$ cat config.mk
export PLATFORM = asap7
export DESIGN_NAME = pipeline_hazard_ctrl
export DESIGN_NICKNAME = d
export VERILOG_FILES = /design/src/rtl/pipeline_hazard_ctrl.sv
export SDC_FILE = /design/constraint.sdc
export NUM_CORES = 1
export LEC_CHECK = 0
export BUFFER_PORTS_ARGS = -buffer_cell BUFx4_ASAP7_75t_R
export CORE_MARGIN = 1
export CORE_UTILIZATION = 45
export CORNER = TC
export DETAILED_ROUTE_END_ITERATION = 8
export GPL_TIMING_DRIVEN = 1
export PLACE_DENSITY_LB_ADDON = 0.05
export SLEW_MARGIN = 15
export SYNTH_ARGS = -nofsm -noshare
export SYNTH_HDL_FRONTEND = slang
export SYNTH_SLANG_ARGS = --single-unit
$ cat constraint.sdc
# times in ps, capacitances in fF
create_clock -name clk -period 875 [get_ports clk]
set_clock_uncertainty 5 [all_clocks]
set_input_delay 175 -clock clk [delete_from_list [all_inputs] [get_ports clk]]
set_output_delay 175 -clock clk [all_outputs]
set_load 1 [all_outputs]
$ cat src/rtl/pipeline_hazard_ctrl.sv
// Central stall/flush controller for the five-stage pipeline: load-use interlock,
// mispredict squash, multi-cycle data memory handshake and saturating perf counters.
module pipeline_hazard_ctrl #(
  parameter int PREG_WIDTH = 6,
  parameter int CNT_WIDTH  = 32
) (
  input  logic                  clk,
  input  logic                  rst_n,
  input  logic                  id_rs_valid,
  input  logic                  id_rt_valid,
  input  logic [PREG_WIDTH-1:0] id_rs_addr,
  input  logic [PREG_WIDTH-1:0] id_rt_addr,
  input  logic                  ex_mem_enable,
  input  logic                  ex_mem_rw,
  input  logic                  ex_wb_reg,
  input  logic [PREG_WIDTH-1:0] ex_write_addr,
  input  logic                  branch_mispredict,
  input  logic                  mem_enable,
  input  logic                  mem_ack,
  output logic                  mem_req,
  output logic                  stall_if,
  output logic                  stall_id,
  output logic                  stall_ex,
  output logic                  stall_mem,
  output logic                  flush_id,
  output logic                  flush_ex,
  output logic                  flush_mem,
  output logic                  flush_wb,
  output logic [CNT_WIDTH-1:0]  stall_cycles,
  output logic [CNT_WIDTH-1:0]  flush_events
);

  typedef enum logic [1:0] {
    ST_IDLE = 2'd0,
    ST_WAIT = 2'd1,
    ST_DONE = 2'd2
  } state_t;

  state_t                r_state;
  state_t                w_next_state;
  logic                  r_mem_req;
  logic [CNT_WIDTH-1:0]  r_stall_cycles;
  logic [CNT_WIDTH-1:0]  r_flush_events;
  logic                  w_mem_hold;
  logic                  w_rs_match;
  logic                  w_rt_match;
  logic                  w_load_use;

  always_ff @(posedge clk) begin
    if (!rst_n) begin
      r_state   <= ST_IDLE;
      r_mem_req <= 1'b0;
    end else begin
      r_state   <= w_next_state;
      r_mem_req <= (w_next_state == ST_WAIT);
    end
  end

  // DONE exists so the instruction still parked in MEM cannot re-request.
  always_comb begin
    w_next_state = r_state;
    case (r_state)
      ST_IDLE: if (mem_enable) w_next_state = ST_WAIT;
      ST_WAIT: if (mem_ack)    w_next_state = ST_DONE;
      ST_DONE: w_next_state = ST_IDLE;
      default: w_next_state = ST_IDLE;
    endcase
  end

  always_comb begin
    w_mem_hold = ((r_state == ST_IDLE) && mem_enable) || (r_state == ST_WAIT);
    w_rs_match = id_rs_valid && (id_rs_addr == ex_write_addr);
    w_rt_match = id_rt_valid && (id_rt_addr == ex_write_addr);
    w_load_use = ex_mem_enable && !ex_mem_rw && ex_wb_reg &&
                 (ex_write_addr != '0) && (w_rs_match || w_rt_match);
  end

  // Memory hold outranks the squash, which outranks the load-use bubble.
  always_comb begin
    stall_if  = 1'b0;
    stall_id  = 1'b0;
    stall_ex  = 1'b0;
    stall_mem = 1'b0;
    flush_id  = 1'b0;
    flush_ex  = 1'b0;
    flush_mem = 1'b0;
    flush_wb  = 1'b0;
    if (w_mem_hold) begin
      stall_if  = 1'b1;
      stall_id  = 1'b1;
      stall_ex  = 1'b1;
      stall_mem = 1'b1;
      flush_wb  = 1'b1;
    end else if (branch_mispredict) begin
      flush_id = 1'b1;
      flush_ex = 1'b1;
    end else if (w_load_use) begin
      stall_if = 1'b1;
      stall_id = 1'b1;
      flush_ex = 1'b1;
    end
  end

  always_ff @(posedge clk) begin
    if (!rst_n) begin
      r_stall_cycles <= '0;
      r_flush_events <= '0;
    end else begin
      if (stall_mem && !(&r_stall_cycles))
        r_stall_cycles <= r_stall_cycles + CNT_WIDTH'(1);
      if (flush_id && !(&r_flush_events))
        r_flush_events <= r_flush_events + CNT_WIDTH'(1);
    end
  end

  assign mem_req      = r_mem_req;
  assign stall_cycles = r_stall_cycles;
  assign flush_events = r_flush_events;

endmodule

==> results by stage, run 1 <==
Run status:
- The run finished with clean final reports.

CTS:
- The deepest clock path buffer count is 2.
- The total CTS buffers is 9.
- The clock reaches the later pin of the worst-skew pair after 63 ps.
- Once the clock tree was built, the resizer swapped 0 gates to a different size.
- The TritonCTS clock tree is done.
- Hold repair after CTS inserted 0 buffers.
- The CTS clock-pin slew for the worst setup and hold paths is 22 ps.
- Once the clock tree was built, the setup fixing pass inserted 0 buffers.
- The number of sinks on the clock net is 66.
- The tree is rooted in a BUFx4_ASAP7_75t_R.
- The clock tree synthesis step divided the H-tree into 3 levels.

Worst setup path:
- The depth of the worst register-to-register path is 6.
- The launching element type of the critical path is a primary input.
- The cell repeated most along the worst path is BUFx4_ASAP7_75t_R.
- For this design, the slowest cell found on the critical path is INVx1_ASAP7_75t_R.
- The arrival time at the worst endpoint is 438 ps.
- The setup path with the least slack is of type primary input to primary output.
- The peak per-stage delay on the critical path is 95 ps.
- The largest driver fanout on the critical path is 19.
- The critical path goes through BUFx4 > OAI21x1 > INVx1 > AO21x1 > BUFx4.
- The worst setup path is captured at a primary output.
- For the worst setup path, the data required time is 695 ps.

Routing:
- The post-route antenna net violation count is 0.
- The M4 routed wirelength is 109 um.
- The routed design uses 578 um of M3 wire.
- In this run, the number of DRC markers left after iteration 0 of detailed routing was 82.
- The number of remaining DRC errors is 0.
- The total via count in the routed design is 4624.
- The length of the first detailed-routing pass in iterations is 3.
- Using the TritonRoute via totals, the vias-per-cell ratio works out to 7.37.
- The total length of routed wires is 1270 um.
- After detailed routing, the wire length on M2 is 547 um.
- After detailed routing, the average wire length per cell comes to 2.03 um.

STA:
- The final setup violation count is 0.
- For the pin with the worst max-slew slack, the measured transition is 249 ps.
- The worst path needs 618 ps of the cycle, external delays included.
- The max-slew headroom at the worst pin is 22.1%.
- The number of hold-slack violations in the final timing report is 0.
- For this run, the top clock speed supported by timing is 1620 MHz.
- Setup repair after global routing left no endpoint under its margin.
- The post-route setup TNS is 0 ps.
- The final critical path takes up 70.6% of the cycle.
- The worst hold-check slack is 52.7 ps.
- The final-report max-slew violation count is 0.

Die:
- The die outline height is 13.2 um.
- The area of the core is 123 um2.
- The die width is 13.2 um.
- The floorplan step defined a die boundary enclosing 174 um2.
- The standard-cell row count is 41.
- For this configuration, the core starts out at a cell density of 45.8%.
- The number of placed I/O pins is 101.

Logic synthesis:
- Dividing the synthesized area by the synthesized cell count gives 0.123 um2.
- Of all cell types, the one taking the most synthesized area is DFFHQNx1_ASAP7_75t_R.
- Yosys attributes the largest share of cell area to DFFHQNx1_ASAP7_75t_R (34%), OR4x1_ASAP7_75t_R (6.2%), INVx1_ASAP7_75t_R (5.6%).
- Sequential elements use 34.1% of the synthesized area.
- The number of warnings issued by yosys is 1.
- The share of synthesized area in the top cell type comes to 34.1%.
- The area of the mapped netlist is 56.4 um2.
- In this run, distinct cell masters in the synthesized netlist total 31.
- In this run, synthesis produced a sequential element count of 66.
- The post-synthesis instance total is 458.
- The net count of the mapped netlist is 486.

Cells and area:
- After the last flow step, the layout net total stands at 569.
- The fraction of layout instances using a drive strength above 1 is 34.1%.
- The area overhead of the layout relative to synthesis is 21.4%.
- 0 antenna diodes ended up in the layout.
- Counting the fill cells in the layout gives 705.

Worst hold path:
- Along the worst hold path, the cell count comes to 1.
- The type of the tightest min-delay check is register to register.

Placed design:
- The number of port buffers is 99.
- Once detailed placement completed, the half-perimeter wirelength came to 921 um.
- Routability-driven placement finished with a final weighted congestion of 0.524.

Run:
- The tool flagged a number of max-cap violations equal to 0.

Global routing:
- Global routing used 8.95% of the available tracks.
- The total overflow reported by the global router is 0.
- The first-pass GRT wire length is 2050 um.
- The pin count of the biggest net entering global routing is 55.
- The number of global-route vias before repair is 4277.

Power:
- The power density over cell area is 2570 mW/mm2.
- The maximum ir drop on the vdd rail is 1.40 mV.
- For this design the static power due to leakage is 67.3 nW.
cells in the mapped netlist:
master                number
INVx1_ASAP7_75t_R         72
DFFHQNx1_ASAP7_75t_R      66
OR4x1_ASAP7_75t_R         34
OR3x1_ASAP7_75t_R         29
AO21x1_ASAP7_75t_R        26
AND3x1_ASAP7_75t_R        24
BUFx2_ASAP7_75t_R         21
NOR2x1_ASAP7_75t_R        19
OA211x2_ASAP7_75t_R       17
OA21x2_ASAP7_75t_R        16
OR5x1_ASAP7_75t_R         15
XNOR2x2_ASAP7_75t_R       15
AND4x1_ASAP7_75t_R        14
NAND2x1_ASAP7_75t_R       11
AND5x1_ASAP7_75t_R        10
NOR3x1_ASAP7_75t_R        10
OAI21x1_ASAP7_75t_R       10
AOI21x1_ASAP7_75t_R        9
OR2x2_ASAP7_75t_R          9
AND2x2_ASAP7_75t_R         7
AOI211x1_ASAP7_75t_R       6
AO31x2_ASAP7_75t_R         4
BUFx3_ASAP7_75t_R          3
AOI221x1_ASAP7_75t_R       2
BUFx6f_ASAP7_75t_R         2
OA31x2_ASAP7_75t_R         2
AND3x2_ASAP7_75t_R         1
BUFx4f_ASAP7_75t_R         1
INVx2_ASAP7_75t_R          1
NAND3x1_ASAP7_75t_R        1
TIELOx1_ASAP7_75t_R        1
sequential cells by signal (all words and copies together) (netlist names):
name and cells:
r_state 2, flush_events 32, stall_cycles 32
through the flow:
step	worst slack (ps)	utilization [%]	cells	cell area, um2	total power [mW]
after floorplan	369	-	458	56.4	0.105
after global placement	264	54.1	612	66.7	0.112
after detailed placement	262	54.1	612	66.7	0.112
after CTS	261	55.6	627	68.5	0.177
after global routing	251	55.6	627	68.5	0.181
final	257	55.6	627	68.5	0.176
cell families (layout without fill, tap and decap cells):
kind of cell	count (synthesis)	count (layout)	share of synthesized area, %
compound gates	92	92	19.4
xor+xnor	15	15	4.27
buf+inv	100	187	9.59
flops	66	66	34.1
other cells	1	1	0.0776
simple gates	184	184	32.5
layout make-up:
cell class              count  area, um2  area share, %
clock buffers              15       1.79           2.62
inverters                  73       3.21           4.68
multi-input cells         291       31.7           46.3
flip-flops and latches     66       19.2           28.1
well taps                  82       2.39           3.49
tie cells                   1     0.0437         0.0639
repair buffers             99       10.1           14.8
routing by layer:
layer	vias up	GRT usage, %	part of all wire [%]
M5	0	2.79	2.8
M7	-	0	0
M1	1801	-	-
M4	52	3.84	8.6
M6	0	0	0
M2	2536	21.0	43
M3	235	16.5	45
path summary, 6_finish.rpt:
check | from | to | slack [ps]
worst max-delay path | mem_enable | stall_if | 257
worst min-delay path | flush_events[31]$_SDFFE_PN0P_ | flush_events[31]$_SDFFE_PN0P_ | 53
worst max register to register | r_state[0]$_SDFF_PN0_ | stall_cycles[14]$_SDFFE_PN0P_ | 434
worst min register to register | flush_events[31]$_SDFFE_PN0P_ | flush_events[31]$_SDFFE_PN0P_ | 53
where the power goes:
part	switching, mW	internal [mW]	total, mW
Sequential	0.00107	0.0898	0.0909
Clock	0.0316	0.0362	0.0678
Combinational	0.00802	0.00939	0.0175
Total	0.0407	0.135	0.176
cells in the final DEF, fill, tap and decap left out:
cell type             count
INVx2_ASAP7_75t_R         1
INVx1_ASAP7_75t_R        72
NAND2x1_ASAP7_75t_R      11
OR3x1_ASAP7_75t_R        29
AOI21x1_ASAP7_75t_R       9
NOR3x1_ASAP7_75t_R       10
AO21x1_ASAP7_75t_R       26
OAI21x1_ASAP7_75t_R      10
AND3x1_ASAP7_75t_R       24
AND4x1_ASAP7_75t_R       14
AOI211x1_ASAP7_75t_R      6
NAND3x1_ASAP7_75t_R       1
OR4x1_ASAP7_75t_R        34
TIELOx1_ASAP7_75t_R       1
XNOR2x2_ASAP7_75t_R      15
AO31x2_ASAP7_75t_R        4
OA31x2_ASAP7_75t_R        2
AND3x2_ASAP7_75t_R        1
BUFx4_ASAP7_75t_R       108
AND5x1_ASAP7_75t_R       10
OR2x2_ASAP7_75t_R         9
BUFx10_ASAP7_75t_R        2
DFFHQNx1_ASAP7_75t_R     66
BUFx4f_ASAP7_75t_R        4
AND2x2_ASAP7_75t_R        7
OA21x2_ASAP7_75t_R       16
OA211x2_ASAP7_75t_R      17
NOR2x1_ASAP7_75t_R       19
OR5x1_ASAP7_75t_R        15
AOI221x1_ASAP7_75t_R      2
worst max-delay path, delay by kind of cell:
kind	cells	cell delay, ps
compound gates	2	107
buf+inv	3	146
Power figures use the tool's default switching activity.
==> run 2, diff against run 1 <==
- ABC_AREA: not set -> 1
- clock period: 875 -> 600 ps (I/O delays scaled with it)
==> results by stage, run 2 <==
Power:
- Dividing total power by cell area gives a power density of 3410 mW/mm2.
- The maximum ir drop on the vdd rail is 1.22 mV.
- The final total power is 270 uW.
- The leakage power figure is 72.7 nW.

CTS:
- In this run the clock root is driven by a BUFx4_ASAP7_75t_R.
- For the worst-skew pair, the clock arrives at the later sink with an insertion delay of 63 ps.
- Counting along the longest clock path gives a buffer depth of 2.
- TritonCTS built the clock tree.
- The CTS clock-pin slew for the worst setup and hold paths is 22 ps.
- Buffers inserted during clock tree synthesis total 9.
- In this run the post-CTS setup repair buffer count came out at 0.
- Buffers inserted to repair hold after CTS numbered 0.
- The number of levels the H-tree was split into is 3.
- Once the clock tree was built, the resizer swapped 0 gates to a different size.
- The number of sinks on the clock net is 66.

Global routing:
- The number of global-route vias before repair came to 4636.
- The aggregate global-route resource usage is 8.46%.
- For this run the aggregate overflow at the end of global routing stands at 0.
- The first global-routing pass estimated 2150 um of wire.
- Entering global routing, the biggest net connects 35 pins.

STA:
- After layout, the worst setup slack is 141 ps.
- Measured against its own limit, the worst slew margin works out to 46.8%.
- The final-report max-slew violation count is 0.
- Timing would allow up to 2180 MHz.
- The time the final worst path needs with I/O delays and setup is 459 ps.
- The number of hold-slack violations in the final timing report was 0.
- The final critical path takes up 76.5% of the cycle.
- The final setup violation count is 0.
- The actual slew at the worst max-slew pin is 170 ps.
- For the final routed database, the setup TNS stands at 0 ps.
- Setup repair after global routing left no endpoint under its margin.

Logic synthesis:
- The leading register cell type out of synthesis is DFFHQNx1_ASAP7_75t_R.
- In this run, synthesis produced a sequential element count of 66.
- After synthesis, the netlist uses 32 different library cells.
- For this run, the number of Yosys warnings is 1.
- Among all cell types in the netlist, the one instantiated most often is NOR2x1_ASAP7_75t_R.
- The share of flip-flops with an asynchronous set or reset is 0%.
- The post-synthesis instance total is 552.
- The synthesized area per cell is 0.120 um2.
- The proportion of netlist area held by the largest area contributor is 29.1%.
- The sequential fraction of the synthesis area is 29.1%.
- DFFHQNx1_ASAP7_75t_R takes more of the synthesized area than any other cell.
- The net count of the mapped netlist is 580.
- After synthesis, the most frequently instantiated cells are NOR2x1_ASAP7_75t_R (88), INVx1_ASAP7_75t_R (81), DFFHQNx1_ASAP7_75t_R (66).
- Sorting the synthesized cells by area gives the leading types as DFFHQNx1_ASAP7_75t_R (29%), NOR2x1_ASAP7_75t_R (12%), AOI21x1_ASAP7_75t_R (8.6%).
- The cell area that synthesis handed to floorplanning was 66.2 um2.

Routing:
- The M4 routed wirelength is 129 um.
- In this run the remaining antenna-violating nets after routing total 0.
- The uppermost metal layer occupied by signal nets is M5.
- The number of vias per cell after detailed routing is 6.34.
- The total via count in the routed design is 4687.
- For this run, design rule violations remaining after detail routing come to 0.
- The total length of routed wires is 1320 um.
- The length of the first detailed-routing pass in iterations is 3.
- For this block, wires on M2 add up to 556 um.
- After detailed routing, the average wire length per cell comes to 1.78 um.
- The iteration-0 DRC count of the detailed router is 83.
- The M3 wire length is 585 um.

Cells and area:
- The library cell used most frequently in the layout, excluding fill and tap cells, is BUFx4_ASAP7_75t_R.
- The area taken by multi-input logic gates is 41.2 um2.
- The final cell count without fillers is 739.
- The number of antenna diodes is 0.
- The area overhead of the layout relative to synthesis is 19.7%.
- Cells with a size suffix above 1 make up 29.8% of the layout.
- Leaving out fill and tap cells, the most frequent cells in the layout are BUFx4_ASAP7_75t_R (108), NOR2x1_ASAP7_75t_R (88), INVx1_ASAP7_75t_R (81).
- The flip-flop and latch area is 19.2 um2.
- The total of fill cells in the finished design is 826.
- The number of nets in the layout is 674.
- Cells fill 55.1% of the core in the end.

Die:
- The initial core utilization is 46.1%.
- The area of the core is 144 um2.
- The floorplan step defined a die boundary enclosing 200 um2.
- The die width is 14.1 um.
- The number of placed I/O pins is 101.
- The die outline height is 14.1 um.
- The standard-cell row count is 44.

Placed design:
- Routability-driven placement finished with a final weighted congestion of 0.541.
- The number of port buffers is 99.
- Including well taps, the total number of placed cells is 723.
- Detailed placement finished with a half-perimeter wire length of 1050 um.
- At the placement stage, the worst setup path has a slack of 144 ps.

Worst setup path:
- The critical path start-end classification is primary input to primary output.
- The category of the worst setup path capture point is a primary output.
- On the critical path, the stage with the largest delay is an instance of OAI21x1_ASAP7_75t_R.
- In this run the worst setup path begins at mem_enable.
- The arrival time at the worst endpoint is 334 ps.
- The cell repeated most along the worst path is BUFx4_ASAP7_75t_R.
- The capturing point of the worst reg2reg path is flush_events[20]$_SDFFE_PN0P_.
- The peak per-stage delay on the critical path is 59 ps.
- The depth of the worst register-to-register path is 9.
- Walking the worst path, the cells encountered are BUFx4 > OAI21x1 > NAND2x2 > INVx5 > AOI21x1 > BUFx4.
- The worst setup path is launched from a primary input.
- The destination of the critical timing path is stall_id.
- The minimum setup slack among reg-to-reg paths is 201 ps.
- The largest driver fanout on the critical path is 10.
- STA puts the critical path data required time at 475 ps.
- The worst register-to-register path begins at flush_events[0]$_SDFFE_PN0P_.

Worst hold path:
- In this run the worst hold path is classified as register to register.

Run status:
- The run finished with clean final reports.

Run:
- The count of maximum capacitance violations is 0.
run 2: cell types whose count changed in the layout (fill, tap and decap cells not counted), sizes merged, moves of 17 or more:
cell   delta
AND2     +19
NOR2     +77
OAI21    +17
NAND3    +23
NAND2    +51
AOI21    +40
OR4      -29
OA211    -17
OR3      -26
run 2: routing by layer:
layer / up-vias / track usage (%)
M5: 0 / 3.08
M2: 2484 / 18.9
M6: 0 / 0
M7: - / 0
M1: 1938 / -
M3: 215 / 15.7
M4: 50 / 3.76
run 2: cell families after synthesis:
| group | Yosys count | synth area share (%) |
|---|---|---|
| AOI/OAI and AO/OA | 112 | 19.5 |
| DFF | 66 | 29.1 |
| buffers and inverters | 106 | 8.66 |
| xor gates and xnor gates | 16 | 3.88 |
| and+or+nand+nor | 251 | 38.8 |
| other | 1 | 0.0661 |
run 2: final cells by class:
cell class / instances / area share [%]
clock buffers: 16 / 2.43
inverters: 88 / 5.08
multi-input cells: 379 / 51.9
flip-flops and latches: 66 / 24.3
well taps: 88 / 3.24
tie cells: 1 / 0.0552
repair buffers: 101 / 13.0
run 2: power breakdown:
part	leakage, nW	internal, mW	switching [mW]
Clock	2.40	0.0573	0.0475
Sequential	14.5	0.131	0.00148
Combinational	55.8	0.0161	0.0167
run 2: worst min-delay path by stage:
| stage | slack [ps] | cells after the start | from | to |
|---|---|---|---|---|
| floorplan | 47 | 1 | stall_cycles[31]$_SDFFE_PN0P_ | stall_cycles[31]$_SDFFE_PN0P_ |
| global placement | 49 | 1 | stall_cycles[31]$_SDFFE_PN0P_ | stall_cycles[31]$_SDFFE_PN0P_ |
| detailed placement | 49 | 1 | stall_cycles[31]$_SDFFE_PN0P_ | stall_cycles[31]$_SDFFE_PN0P_ |
| CTS | 50 | 1 | stall_cycles[31]$_SDFFE_PN0P_ | stall_cycles[31]$_SDFFE_PN0P_ |
| global route | 50 | 1 | stall_cycles[31]$_SDFFE_PN0P_ | stall_cycles[31]$_SDFFE_PN0P_ |
| finish | 49 | 1 | stall_cycles[31]$_SDFFE_PN0P_ | stall_cycles[31]$_SDFFE_PN0P_ |
run 2: stage by stage:
stage | hold slack, ps | cell area, um2
2_1_floorplan | 46.9 | 66.2
3_3_place_gp | 48.9 | 77.3
3_5_place_dp | 49.0 | 77.3
4_1_cts | 49.7 | 79.2
5_1_grt | 50.4 | 79.2
6_report | 49.2 | 79.2
run 2: critical path, delay by kind of cell:
family,cells,cell delay (ps)
compound gates,2,76
buf+inv,3,85
simple gates,1,48
==> run 3, diff against run 2 <==
- clock period: 600 -> 420 ps (I/O delays scaled with it)
==> results by stage, run 3 (synthesized netlist as in run 2, its figures left out) <==
STA:
- The actual slew at the worst max-slew pin is 142 ps.
- Setup violations remaining at the end of the flow were counted as 0.
- The number of hold-slack violations in the final timing report is 0.
- The final-report max-slew violation count was 0.
- The max-slew headroom at the worst pin is 55.6%.
- The time the final worst path needs with I/O delays and setup is 370 ps.
- Setup repair after global routing left no endpoint under its margin.
- For this run, the top clock speed supported by timing is 2700 MHz.
- In the final timing run, aggregate negative setup slack is 0 ps.
- The ratio of final minimum period to clock period is 88.1%.

Placed design:
- Port buffering added 99 buffers.
- Detailed placement ended at an HPWL of 1060 um.
- Including well taps, the total number of placed cells is 728.
- The final RePlAce weighted congestion is 0.530.
- The instance area after placement is 77.8 um2.

CTS:
- Once the clock tree was built, the setup fixing pass inserted 0 buffers.
- In this run the clock root is driven by a BUFx4_ASAP7_75t_R.
- The TritonCTS clock tree is done.
- After clock tree synthesis, the flow added hold-fix buffers numbering 0.
- The number of sinks on the clock net is 66.
- In this run, CTS created clock tree buffers numbering 9.
- Clock-pin slew was measured on the worst setup and hold paths at 22 ps.
- The number of cells upsized or downsized after cts is 0.
- The clock latency reported for the late side of the worst-skew pair is 64 ps.
- The deepest clock path buffer count is 2.
- In this run the number of H-tree levels came out at 3.

Global routing:
- Global routing used 8.61% of the available tracks.
- The first-pass GRT wire length is 2180 um.
- The number of global-route vias before repair is 4602.
- The pin count of the biggest net entering global routing is 34.
- For this run the aggregate overflow at the end of global routing stands at 0.

Cells and area:
- The top cell types in the final layout, fill and taps aside, are BUFx4_ASAP7_75t_R (108), NOR2x1_ASAP7_75t_R (88), INVx1_ASAP7_75t_R (81).
- After routing the design area is 79.5 um2.
- The final cell count without fillers is 744.
- The fraction of layout instances using a drive strength above 1 is 30.3%.
- From synthesis to final layout, the design area changed by 20.1%.
- At the end of the flow the core is filled with cells to 55.3%.
- The library cell used most frequently in the layout, excluding fill and tap cells, is BUFx4_ASAP7_75t_R.
- The number of nets in the layout is 679.
- 0 antenna diodes ended up in the layout.
- The total of fill cells in the finished design is 850.

Die:
- The die width is 14.1 um.
- 101 I/O pins were placed.
- The initial core utilization is 46.1%.
- Row generation in the floorplan step produced 44 rows.
- The floorplan step defined a die boundary enclosing 200 um2.
- The core region is 144 um2.
- The die is 14.1 um tall.

Power:
- The internal power of the cells totals 276 uW.
- The fraction of power spent switching nets is 25.4%.
- The clock share of power is 35.8%.
- Combinational cells account for 13.0% of the total power.
- The power density over cell area is 4650 mW/mm2.
- The share of total power dissipated in sequential elements is 51.2%.
- The analysis attributes to net switching a power of 93.7 uW.
- The leakage power figure is 73.1 nW.
- The maximum ir drop on the vdd rail is 1.43 mV.

Run status:
- The flow ran to the end, and the final reports show no timing, DRC or antenna violations.

Worst setup path:
- In this design, the stage delay of the slowest critical-path cell is 63 ps.
- Among all stages on the critical path, the largest delay is contributed by DFFHQNx1_ASAP7_75t_R.
- The worst setup path is of the register to primary output kind.
- The data required time of the critical path is 331 ps.
- The launching element type of the critical path is a register.
- Walking the worst path, the cells encountered are INVx3 > OAI21x1 > NAND2x2 > INVx5 > AOI21x1 > BUFx4.
- Along the worst path, the maximum fanout reaches 9.
- The arrival time at the worst endpoint is 281 ps.
- The dominant delay contributor by cell family on the critical path is buffers and inverters.
- The critical path contains buffers and inverters numbering 3 combined.
- The worst setup path is captured at a primary output.

Worst hold path:
- The type of the tightest min-delay check is primary input to register.

Routing:
- For this run, design rule violations remaining after detail routing come to 0.
- The number of vias per cell after detailed routing is 6.28.
- The total length of routed wires is 1330 um.
- The total via count in the routed design is 4675.
- The iteration-0 DRC count of the detailed router is 71.
- The post-route antenna net violation count is 0.
- The routed length per placed instance is 1.78 um.
- For this run, the detailed router's first-pass iteration total came to 3.

Run:
- The count of maximum capacitance violations is 0.
run 3: cell types whose count changed in the layout (fill, tap and decap cells not counted), sizes merged:
cell / change
BUF: +4
INV: +1
run 3: through the flow:
stage          hold slack, ps  setup WS [ps]  power (mW)
4_1_cts                  36.9           48.3       0.372
2_1_floorplan            46.9           90.7       0.229
6_report                 39.5           50.1       0.369
3_3_place_gp             48.7           66.7       0.245
5_1_grt                  35.3           36.2       0.380
3_5_place_dp             48.8           63.1       0.245
run 3: power by group through the flow:
| stage | Clock, mW | Sequential [mW] | Combinational, mW |
|---|---|---|---|
| floorplan | 0 | 0.197 | 0.0328 |
| global route | 0.141 | 0.189 | 0.0503 |
| CTS | 0.135 | 0.189 | 0.0484 |
| finish | 0.132 | 0.189 | 0.0480 |
| detailed placement | 0 | 0.197 | 0.0483 |
| global placement | 0 | 0.197 | 0.0481 |
run 3: metal layers:
layer  GRT usage (%)  vias to the layer above  share of wire (%)  wire length, um
M1                 -                     1948                  -                -
M7                 0                        -                  0                0
M6                 0                        0                  0                0
M3              16.0                      196                 45              597
M4              3.54                       46                8.7              115
M2              19.6                     2485                 43              571
M5              3.06                        0                3.2               43
run 3: final timing paths:
check        depth (start not counted)                       endpoint                     startpoint  slack (ps)
max                                  6                       stall_if          r_state[0]$_SDFF_PN0_          50
min                                  2          r_state[1]$_SDFF_PN0_                        mem_ack          40
min reg2reg                          1  stall_cycles[31]$_SDFFE_PN0P_  stall_cycles[31]$_SDFFE_PN0P_          49
max reg2reg                         10  flush_events[15]$_SDFFE_PN0P_   flush_events[0]$_SDFFE_PN0P_          59
run 3: worst reg2reg max path, delay by kind of cell (launching register included):
family	cells	stage delay [ps]
AND/OR/NAND/NOR	8	219
flip-flops	1	69
buffers and inverters	2	63
run 3: layout make-up:
type                       instances  area, um2  share of cell area [%]
clock inverter                     1     0.0729                  0.0917
tie                                1     0.0437                  0.0550
multi-input combinational        379       41.2                    51.8
tap                               88       2.57                    3.23
clock buffer                      15       1.57                    1.98
timing repair buffer             106       10.8                    13.6
inverter                          88       4.02                    5.06
sequential                        66       19.2                    24.2
